## config.mk

```make
export PLATFORM = asap7
export DESIGN_NAME = shift_deser
export DESIGN_NICKNAME = d
export VERILOG_FILES = /design/src/rtl/shift_deser.sv
export SDC_FILE = /design/constraint.sdc
export NUM_CORES = 1
export LEC_CHECK = 0
export BUFFER_PORTS_ARGS = -buffer_cell BUFx2_ASAP7_75t_R
export CAP_MARGIN = 30
export CORE_AREA = 1 1 5.8 6
export CORNER = TC
export DETAILED_ROUTE_END_ITERATION = 8
export DIE_AREA = 0 0 6.8 7
export PLACE_DENSITY = 0.71
export SETUP_SLACK_MARGIN = 30.0
export SYNTH_ARGS = -nofsm -noshare
export SYNTH_HDL_FRONTEND = slang
export SYNTH_SLANG_ARGS = --single-unit
```

## constraint.sdc

```tcl
# times in ps, capacitances in fF
create_clock -name clk -period 265 [get_ports clk]
set_clock_uncertainty 10 [all_clocks]
set_input_delay 0 -clock clk [delete_from_list [all_inputs] [get_ports clk]]
set_output_delay 0 -clock clk [all_outputs]
set_load 1 [all_outputs]
```

## src/rtl/shift_deser.sv

```systemverilog
`default_nettype none
// ============================================================================
// Module   : shift_deser
// Brief    : Serial-to-parallel receiver with valid/ready holding register.
// Revision : 1.0 - initial release
// ============================================================================
module shift_deser #(
  parameter int WIDTH = 4
) (
  input  logic                         clk,
  input  logic                         rst,
  input  logic                         clear,
  input  logic                         ser_in,
  input  logic                         ser_valid,
  input  logic                         dir,
  output logic [WIDTH-1:0]             p_out,
  output logic                         p_valid,
  input  logic                         p_ready,
  output logic                         overflow,
  output logic [$clog2(WIDTH+1)-1:0]   bit_cnt
);

  localparam int CW = $clog2(WIDTH+1);

  localparam logic [0:0] c_st_idle  = 1'b0;
  localparam logic [0:0] c_st_shift = 1'b1;

  logic [0:0]       r_state;
  logic [WIDTH-1:0] r_sreg;
  logic [CW-1:0]    r_cnt;
  logic             r_dir;
  logic [WIDTH-1:0] r_p_out;
  logic             r_p_valid;
  logic             r_overflow;

  logic             w_dir_eff;
  logic [WIDTH-1:0] w_next_sreg;
  logic             w_last;
  logic             w_consume;

  // Direction is taken live on the first bit, then held for the rest of the word.
  assign w_dir_eff   = (r_state == c_st_idle) ? dir : r_dir;
  assign w_next_sreg = w_dir_eff ? {ser_in, r_sreg[WIDTH-1:1]}
                                 : {r_sreg[WIDTH-2:0], ser_in};
  assign w_last      = ser_valid && (r_cnt == CW'(WIDTH-1));
  assign w_consume   = r_p_valid && p_ready;

  always_ff @(negedge clk or posedge rst) begin
    if (rst) begin
      r_state    <= c_st_idle;
      r_sreg     <= '0;
      r_cnt      <= '0;
      r_dir      <= 1'b0;
      r_p_out    <= '0;
      r_p_valid  <= 1'b0;
      r_overflow <= 1'b0;
    end else if (clear) begin
      r_state    <= c_st_idle;
      r_sreg     <= '0;
      r_cnt      <= '0;
      r_p_valid  <= 1'b0;
      r_overflow <= 1'b0;
    end else begin
      if (ser_valid) begin
        if (r_state == c_st_idle) begin
          r_dir <= dir;
        end
        if (w_last) begin
          r_state <= c_st_idle;
          r_sreg  <= '0;
          r_cnt   <= '0;
        end else begin
          r_state <= c_st_shift;
          r_sreg  <= w_next_sreg;
          r_cnt   <= r_cnt + CW'(1);
        end
      end

      // A completed word can only land if the holding register is free this edge.
      if (w_last) begin
        if (!r_p_valid || p_ready) begin
          r_p_out   <= w_next_sreg;
          r_p_valid <= 1'b1;
        end else begin
          r_overflow <= 1'b1;
        end
      end else if (w_consume) begin
        r_p_valid <= 1'b0;
      end
    end
  end

  assign p_out    = r_p_out;
  assign p_valid  = r_p_valid;
  assign overflow = r_overflow;
  assign bit_cnt  = r_cnt;

endmodule
`default_nettype wire

```

# Yosys cells after proc, flatten, opt, wreduce, memory -nomap -nowiden
# Cells that the tools add are included.
classes:
  addsub: 1
  n_eq_ne: 3
  mux: 18
  bitwise: 1
  n_reduce_logical: 11
ops:
  columns: ["cell", "count"]
  rows:
  - ["4-bit two-way mux", 4]
  - ["1-bit two-way mux", 11]
  - ["3-bit two-way mux", 3]
  - ["2-bit AND reduction", 3]
  - ["2-bit nonzero test", 2]
  - ["3-bit by 1-bit adder with 3-bit output (second input constant)", 1]
  - ["3-bit by 2-bit == test with 1-bit output (second input constant)", 1]
  - ["3-bit by 2-bit != test with 1-bit output (second input constant)", 1]
  - ["3-bit AND reduction", 1]
  - ["3-bit nonzero test", 1]
  - ["1-bit logical AND", 2]
  - ["2-bit != test (second input constant)", 1]
  - ["1-bit logical NOT", 1]
  - ["1-bit logical OR", 1]
  - ["1-bit NOT", 1]
totals:
  register_bits: 15
  inputBits: 7
  output_inout_bits: 9
  elab_cells: 41

# Depth between registers and ports, before layout
# Gate-level depths: netlist of run 1.
depth:
  word_depth: 5
  mapped_depth: 5
  ltp_nobuf: 4

==> impl_metrics.tcl, run 1 <==
set metrics [dict create \
    status "finished, violations left" \
    failed_checks "setup timing" \
    ff_latch_area_um2 5.69 \
    synth.cell_area_um2 10.9 \
    dr_wl_m4_um 22 \
    final_cell_mix "INVx1, BUFx3, DFFASRHQNx1, TIEHIx1, BUFx2" \
    die_x_um 6.80 \
    ctsLongestPathBuffers 2 \
    power_frac_comb_pct 31.8 \
    coreArea_um2 23.1 \
    ys_seq_area_share_pct 52.3 \
    yosysWarnings 1 \
    dp_slack_ps -26.5 \
    antenna_cells 0 \
    drt_iter0_markers 18 \
    overflow 0 \
    via_per_inst 5.17 \
    p_total_w 0.000181 \
    cp_data_arrival_time_ps 288 \
    cts_tree "built" \
    synth_cell_types 20 \
    p_sw_w 0.0000691 \
    swShare_pct 38.3 \
    drc 0 \
    finalNonFillerCells 176 \
    seqPwrFrac_pct 34.4 \
    io_pins 16 \
    area_growth_pct 53.2 \
    netlist.top_cell.by_area "DFFASRHQNx1" \
    start_kind "flip-flop" \
    drtAntennaViolNets 0 \
    syn_inst 75 \
    start_util_pct 47.0 \
    portBuffers 15 \
    grt_max_degree 16 \
    setup_ws_ps -32.5 \
    clk_pin_slew_ps 12 \
    p_leak_nw 12.8 \
    tns_ps -249 \
    max_cap_violations 0 \
    dieArea_um2 47.6 \
    numCtsBuffers 3 \
    grt_first_pass_wirelength_um 354 \
    dr.pass1.iters 2 \
    hpwl_um 156 \
    ir_worst_vdd_uv 4470 \
    cp_max_fo 2 \
    required_ps 255 \
    worstSkewPairLatency_ps 58 \
    fillerInstances 141 \
    slew_viol_final 0 \
    drive_above_1_share_pct 41.4 \
    crit_path_end_kind "primary output" \
    power.internal_w 0.000111 \
    powerDensity_nw_per_um2 10900 \
    htreeDepth 1 \
    rsz0062_at_grt "yes" \
    hold_viol_final 0 \
    routed_wl_um 209 \
    p_clk_share_pct 33.9 \
    setup_viol 9 \
    avgRoutedWirePerCell_um 1.19 \
    worst_pin_slew_ps 124 \
    grt_pass1_vias 923 \
    hp-class "reg2reg" \
    cts_root_buffer "BUFx2" \
    relSlewSlack_pct 61.4 \
    crit_type "reg2out" \
    vias 910 \
    final_common_cell "INVx1" \
    nets 148 \
    rows 18 \
    avgSynthCellArea_um2 0.145 \
    top_layer_used "M5" \
    wl_m2_um 69 \
    place_congestion 0.479 \
    synth_seq_cells 15 \
    grt_usage_pct 6.02 \
    cts.sinks 15 \
    dieHeight_um 7 \
    wl_m3_um 108 \
    synth_area_leaders "DFFASRHQNx1, INVx1, NAND2x1" \
    synth.top_cell.area_share_pct 52.3 \
    multi_input_area_um2 4.65 \
    placed_cells 146 \
]
layer usage:
layer,up-vias,track usage (%)
M1,361,-
M2,477,10.9
M3,50,11.7
M4,22,3.06
M5,0,4.08
M6,0,0
M7,-,0
flip-flops by register name, summed over array words and instances (netlist names):
name      flops
p_valid       1
overflow      1
p_out         4
r_dir         1
r_sreg        4
r_state       1
bit_cnt       3
cells by family after synthesis:
family | share of synthesized area (%)
xor gates and xnor gates | 1.48
and+or+nand+nor | 15.7
other | 0.403
DFF | 52.3
buffers and inverters | 7.79
AOI/OAI and AO/OA | 22.3
synthesized netlist by cell type:
cell type / n
NOR2x1: 2
XNOR2x2: 1
OAI21x1: 4
INVx1: 16
AO22x1: 1
AO32x1: 2
AND3x1: 3
OA211x2: 3
OR2x2: 3
BUFx6f: 1
AO21x1: 6
OAI22x1: 2
AND4x1: 1
OR5x1: 1
TIEHIx1: 1
NAND2x1: 8
OA21x2: 3
AND2x2: 1
AOI21x1: 1
DFFASRHQNx1: 15
worst max-delay path: stages (launching register included):
cell and delay, ps:
DFFASRHQNx1 61, INVx1 17, BUFx3 20
final timing paths:
| kind | from | endpoint | slack [ps] | cells past startpoint |
|---|---|---|---|---|
| worst min register to register | r_sreg[2] | r_sreg[2] | 55 | 1 |
| min in group asynchronous | rst | p_out[2] | 92 | 2 |
| worst max-delay path | bit_cnt[0] | bit_cnt[0] | -33 | 2 |
| worst max register to register | bit_cnt[0] | p_out[2] | 28 | 5 |
| max in group asynchronous | rst | bit_cnt[1] | 125 | 2 |
| worst min-delay path | r_sreg[2] | r_sreg[2] | 55 | 1 |
metrics by stage:
stage / hold WS, ps / utilization, % / area [um2]
after floorplan: 50.6 / - / 11.8
after global placement: 53.9 / 62.6 / 14.4
after detailed placement: 54.5 / 62.6 / 14.4
after CTS: 54.0 / 70.9 / 16.4
after global routing: 55.6 / 72.0 / 16.6
final: 55.3 / 72.0 / 16.6
repair_timing:
| item | CTS | global route |
|---|---|---|
| gates cloned | 0 | 0 |
| pin swaps | 1 | 1 |
| hold buffers | 0 | 0 |
| gates resized for setup | 12 | 0 |
| setup buffers | 9 | 3 |
| hold endpoints to repair | 0 | 0 |
| endpoints found under the setup margin | 13 | 13 |
power by group through the flow:
stage	logic (W)	clock network [W]	registers [W]
after floorplan	0.0000301	0.0000137	0.0000632
after global placement	0.0000417	0.0000137	0.0000638
after detailed placement	0.0000423	0.0000137	0.0000640
after CTS	0.0000541	0.0000616	0.0000621
after global routing	0.0000600	0.0000669	0.0000624
final	0.0000574	0.0000612	0.0000621
layout make-up:
type	instances	area share (%)
Inverter	15	4.38
Timing Repair Buffer	34	17.7
Sequential cell	15	34.2
Multi-Input combinational cell	42	28.0
Clock inverter	16	4.21
Tap cell	36	6.31
Clock buffer	3	1.31
Tie cell	15	3.94
No activity file was read; power rests on OpenSTA's default activity.
==> run 2, diff against run 1 <==
--- a/config.mk
+++ b/config.mk
@@ -8,9 +8,9 @@
 export BUFFER_PORTS_ARGS = -buffer_cell BUFx2_ASAP7_75t_R
 export CAP_MARGIN = 30
-export CORE_AREA = 1 1 5.8 6
+export CORE_AREA = 1 1 6.1 6.3
 export CORNER = TC
 export DETAILED_ROUTE_END_ITERATION = 8
-export DIE_AREA = 0 0 6.8 7
-export PLACE_DENSITY = 0.71
+export DIE_AREA = 0 0 7.1 7.3
+export PLACE_DENSITY = 0.67
 export SETUP_SLACK_MARGIN = 30.0
 export SYNTH_ARGS = -nofsm -noshare
==> constraint.sdc (replaced) <==
# times in ps, capacitances in fF
create_clock -name clk -period 250 [get_ports clk]
set_clock_uncertainty 10 [all_clocks]
set_input_delay 0 -clock clk [delete_from_list [all_inputs] [get_ports clk]]
set_output_delay 0 -clock clk [all_outputs]
set_load 0.5 [all_outputs]
==> run 2 against run 1 <==
The run still ends with setup timing unresolved. Sequential power increased by 5.6%. Count of clock-buffer cells in the layout unchanged. First-iteration DRC count decreased by 50%. Global-route usage decreased by 0.51 points. Clock power increased by 13%. Combinational power increased by 4.9%. Worst setup slack got worse by 12 ps. Design area increased by 1.7%. Non-clock buffer count increased by 1. Via count unchanged. Routed wire length decreased by 0.48%. Critical endpoint unchanged.
==> impl_metrics.tcl, run 2 (synthesis results as in run 1) <==
set metrics [dict create \
    status "finished, violations left" \
    failed_checks "setup timing" \
    area_growth_pct 55.7 \
    fillerInstances 166 \
    crit_path_end "bit_cnt[0]" \
    multi_input_area_um2 4.65 \
    power.internal_w 0.000119 \
    cp_data_arrival_time_ps 285 \
    drtAntennaViolNets 0 \
    drc 0 \
    relSlewSlack_pct 85.3 \
    htreeDepth 1 \
    p_clk_share_pct 35.5 \
    die_x_um 7.10 \
    rr_startpoint "bit_cnt[0]" \
    start_util_pct 42.2 \
    p_total_w 0.000195 \
    cts_root_buffer "BUFx2" \
    crit_start "bit_cnt[0]" \
    cts_tree "built" \
    worst_pin_slew_ps 47.0 \
    dr.pass1.iters 3 \
    required_ps 240 \
    hp-class "reg2reg" \
    rsz0062_at_grt "yes" \
    coreArea_um2 25.8 \
    powerDensity_nw_per_um2 11500 \
    routed_wl_um 208 \
    crit_type "reg2out" \
    overflow 0 \
    setup_viol 9 \
    ir_worst_vdd_uv 6330 \
    tns_ps -330 \
    crit_path_end_kind "primary output" \
    worstSkewPairLatency_ps 60 \
    dieArea_um2 51.8 \
    p_leak_nw 13.3 \
    hold_viol_final 0 \
    dieHeight_um 7.30 \
    antenna_cells 0 \
    clk_pin_slew_ps 14 \
    slew_viol_final 0 \
    vias 910 \
    portBuffers 15 \
    rows 19 \
    cp_max_fo 2 \
    drive_above_1_share_pct 42.6 \
    grt_max_degree 16 \
    cts.sinks 15 \
    grt_usage_pct 5.51 \
    avgRoutedWirePerCell_um 1.16 \
    final_design_area_no_fill_um2 16.9 \
    ctsLongestPathBuffers 2 \
    numCtsBuffers 3 \
    seqPwrFrac_pct 33.7 \
    drt_iter0_markers 9 \
    start_kind "flip-flop" \
    power_frac_comb_pct 30.9 \
    place_congestion 0.494 \
    reg2reg_depth 5 \
    p_sw_w 0.0000757 \
    r2r_setup_slack_ps 4 \
    swShare_pct 38.8 \
    max_cap_violations 0 \
    setup_ws_ps -44.8 \
    grt_first_pass_wirelength_um 358 \
    worstReg2RegEnd "p_out[2]" \
    final_cell_mix "INVx1, BUFx3, DFFASRHQNx1, TIEHIx1, BUFx2" \
    holdBufCountCts 0 \
    nets 149 \
    ff_latch_area_um2 5.69 \
    via_per_inst 5.08 \
    grt_pass1_vias 947 \
    placed_cell_area_um2 14.6 \
    hpwl_um 153 \
    io_pins 16 \
]
==> run 2: worst min-delay path by stage <==
stage                         start         to  slack [ps]  cells after the start
after floorplan           r_sreg[1]  r_sreg[1]          51                      1
after global placement    r_sreg[1]  r_sreg[1]          54                      1
after detailed placement  r_sreg[1]  r_sreg[1]          54                      1
after CTS                 r_sreg[1]  r_sreg[1]          54                      1
after global routing      r_sreg[1]  r_sreg[1]          56                      1
final                     r_sreg[2]  r_sreg[2]          54                      1
==> run 2: routing by layer <==
layer	routed length, um	GRT usage [%]	part of all wire (%)
M6	0	0	0
M4	21	3.09	10
M3	108	10.6	52
M2	66	9.52	32
M7	0	0	0
M5	11	4.18	5.3
==> run 2: metrics by stage <==
step | util [%] | cells | hold slack [ps] | setup slack (ps)
4_1_cts | 64.4 | 176 | 53.9 | -43.5
3_5_place_dp | 56.5 | 148 | 54.2 | -43.4
6_report | 65.6 | 179 | 54.1 | -44.8
5_1_grt | 65.6 | 179 | 56.1 | -50.9
3_3_place_gp | 56.5 | 148 | 53.7 | -41.3
2_1_floorplan | - | 89 | 50.6 | -9.53
==> run 2: repair_timing <==
action | in CTS | in global routing
gates resized for setup | 12 | 1
setup buffers | 10 | 3
setup endpoints to repair | 13 | 13
pin swaps | 3 | 5
==> run 2: power groups by stage <==
| stage | Combinational (W) | Clock, W | Sequential (W) |
|---|---|---|---|
| floorplan | 0.0000309 | 0.0000145 | 0.0000670 |
| detailed placement | 0.0000442 | 0.0000145 | 0.0000678 |
| CTS | 0.0000573 | 0.0000698 | 0.0000656 |
| global placement | 0.0000436 | 0.0000145 | 0.0000677 |
| global route | 0.0000634 | 0.0000759 | 0.0000662 |
| finish | 0.0000602 | 0.0000691 | 0.0000656 |
==> run 2: final cells by class <==
class                           instances  area share [%]
Timing Repair Buffer                   35            18.3
Sequential cell                        15            33.6
Inverter                               15            4.57
Clock buffer                            3            1.29
Tap cell                               38            6.55
Clock inverter                         16            4.31
Multi-Input combinational cell         42            27.5
Tie cell                               15            3.88
==> run 2: critical path: stages, from the launching register on <==
cell and delay, ps:
DFFASRHQNx1 63, INVx1 18, BUFx3 19
==> run 3, diff against run 2 <==
- CORE_AREA: 1 1 6.1 6.3 -> 1 1 6.7 6.9
- DIE_AREA: 0 0 7.1 7.3 -> 0 0 7.7 7.9
- PLACE_DENSITY: 0.67 -> 0.56
- clock period: 250 -> 258 ps (I/O delays scaled with it)
==> run 3 against run 2 <==
The flow still finishes with violations (setup timing). Cell count is 2.2% higher. Critical path depth did not move. Highest routed layer unchanged. First-iteration DRC count rose by 44%. Count of clock-buffer cells in the layout unchanged. Combinational power fell by 6.8%.
==> impl_metrics.tcl, run 3 (synthesis results as in run 1) <==
set metrics [dict create \
    wl_m2_um 73 \
    drt_iter0_markers 13 \
    numCtsBuffers 3 \
    wl_m3_um 101 \
    die_x_um 7.70 \
    status "finished, violations left" \
    cp_max_fo 2 \
    rsz0062_at_grt "yes" \
    antenna_cells 0 \
    dr_wl_m4_um 22 \
    coreArea_um2 32.1 \
    hold_viol_final 0 \
    tns_ps -272 \
    grt_pass1_vias 972 \
    ir_worst_vdd_uv 4730 \
    cts.sinks 15 \
    final_cell_mix "BUFx3, INVx1, DFFASRHQNx1, TIEHIx1, BUFx2" \
    start_kind "flip-flop" \
    nets 149 \
    worst_pin_slew_ps 125 \
    setup_viol 9 \
    drive_above_1_share_pct 41.1 \
    grt_usage_pct 4.73 \
    grt_most_used_layer "M3" \
    drc 0 \
    grt_use_m2_pct 8.73 \
    worstSkewPairLatency_ps 58 \
    overflow 0 \
    fillerInstances 194 \
    fin_util_pct 52.2 \
    grt_max_degree 16 \
    final_common_cell "BUFx3" \
    holdBufCountCts 0 \
    required_ps 248 \
    routed_wl_um 210 \
    rows 21 \
    dr.pass1.iters 2 \
    area_growth_pct 54.6 \
    start_util_pct 33.8 \
    dieArea_um2 60.8 \
    grt_first_pass_wirelength_um 367 \
    cts_tree "built" \
    portBuffers 15 \
    crit_type "reg2out" \
    drtAntennaViolNets 0 \
    via_per_inst 4.86 \
    p_leak_nw 12.7 \
    clk_pin_slew_ps 12 \
    place_congestion 0.505 \
    max_cap_violations 0 \
    crit_path_end_kind "primary output" \
    powerDensity_nw_per_um2 10900 \
    setup_ws_ps -36.2 \
    dp_slack_ps -40.2 \
    ctsLongestPathBuffers 2 \
    cts_root_buffer "BUFx2" \
    grt_util_m4_pct 2.67 \
    m3_usage_pct 9.00 \
    holdWs_ps 52.7 \
    cp_data_arrival_time_ps 284 \
    avgRoutedWirePerCell_um 1.15 \
    hp-class "reg2reg" \
    relSlewSlack_pct 60.9 \
    slew_viol_final 0 \
    vias 889 \
    io_pins 16 \
    htreeDepth 1 \
    failed_checks "setup timing" \
    dieHeight_um 7.90 \
    hpwl_um 158 \
]
-- run 3: cell count changes in the layout (fill, tap and decap cells not counted) --
cell / previous run / this run
BUFx3: 27 / 29
BUFx6f: 2 / 0
INVx1: 27 / 28
INVx3: 2 / 1
INVx4: 0 / 1
INVx6: 1 / 0
NAND2x1: 3 / 4
NAND2x2: 5 / 4
-- run 3: final timing paths --
| check | startpoint | endpoint | slack, ps | cells past startpoint |
|---|---|---|---|---|
| max | bit_cnt[0] | bit_cnt[0] | -36 | 2 |
| min | r_sreg[1] | r_sreg[1] | 53 | 1 |
| max reg2reg | bit_cnt[2] | p_out[2] | 5 | 7 |
| min reg2reg | r_sreg[1] | r_sreg[1] | 53 | 1 |
| max in group asynchronous | rst | overflow | 121 | 2 |
| min in group asynchronous | rst | p_out[2] | 90 | 2 |
-- run 3: timing repair --
item	4_1_cts	5_1_grt
endpoints found under the setup margin	13	13
pin swaps	3	1
resized for setup	11	0
setup buffers	9	4
-- run 3: where the power goes --
part,internal (W),switching [W],leakage [nW],total (W)
combinational,0.0000317,0.0000244,9.74,0.0000561
sequential,0.0000590,0.00000470,2.39,0.0000637
clock,0.0000225,0.0000403,0.614,0.0000629
-- run 3: layout make-up --
type / count / area [um2] / area share [%]
clock inverter: 16 / 0.700 / 4.17
clock buffer: 3 / 0.219 / 1.30
tie: 15 / 0.656 / 3.91
multi-input combinational: 42 / 4.59 / 27.3
sequential: 15 / 5.69 / 33.9
timing repair buffer: 35 / 2.97 / 17.7
tap: 42 / 1.22 / 7.29
inverter: 15 / 0.744 / 4.43
-- run 3: stage by stage --
step                area, um2  total power, W  instances
floorplan                11.8        0.000109         89
CTS                      16.4        0.000182        179
global route             16.8        0.000194        183
global placement         14.6        0.000122        152
finish                   16.8        0.000183        183
detailed placement       14.6        0.000122        152
-- run 3: layer usage --
metal | part of all wire [%] | vias up
M1 | - | 363
M2 | 35 | 461
M3 | 48 | 45
M4 | 10 | 20
M5 | 6.2 | 0
M6 | 0 | 0
M7 | 0 | -
-- run 3: critical path, cell delays in order (launching register included) --
cell and delay (ps):
DFFASRHQNx1 62, INVx1 17, BUFx3 19
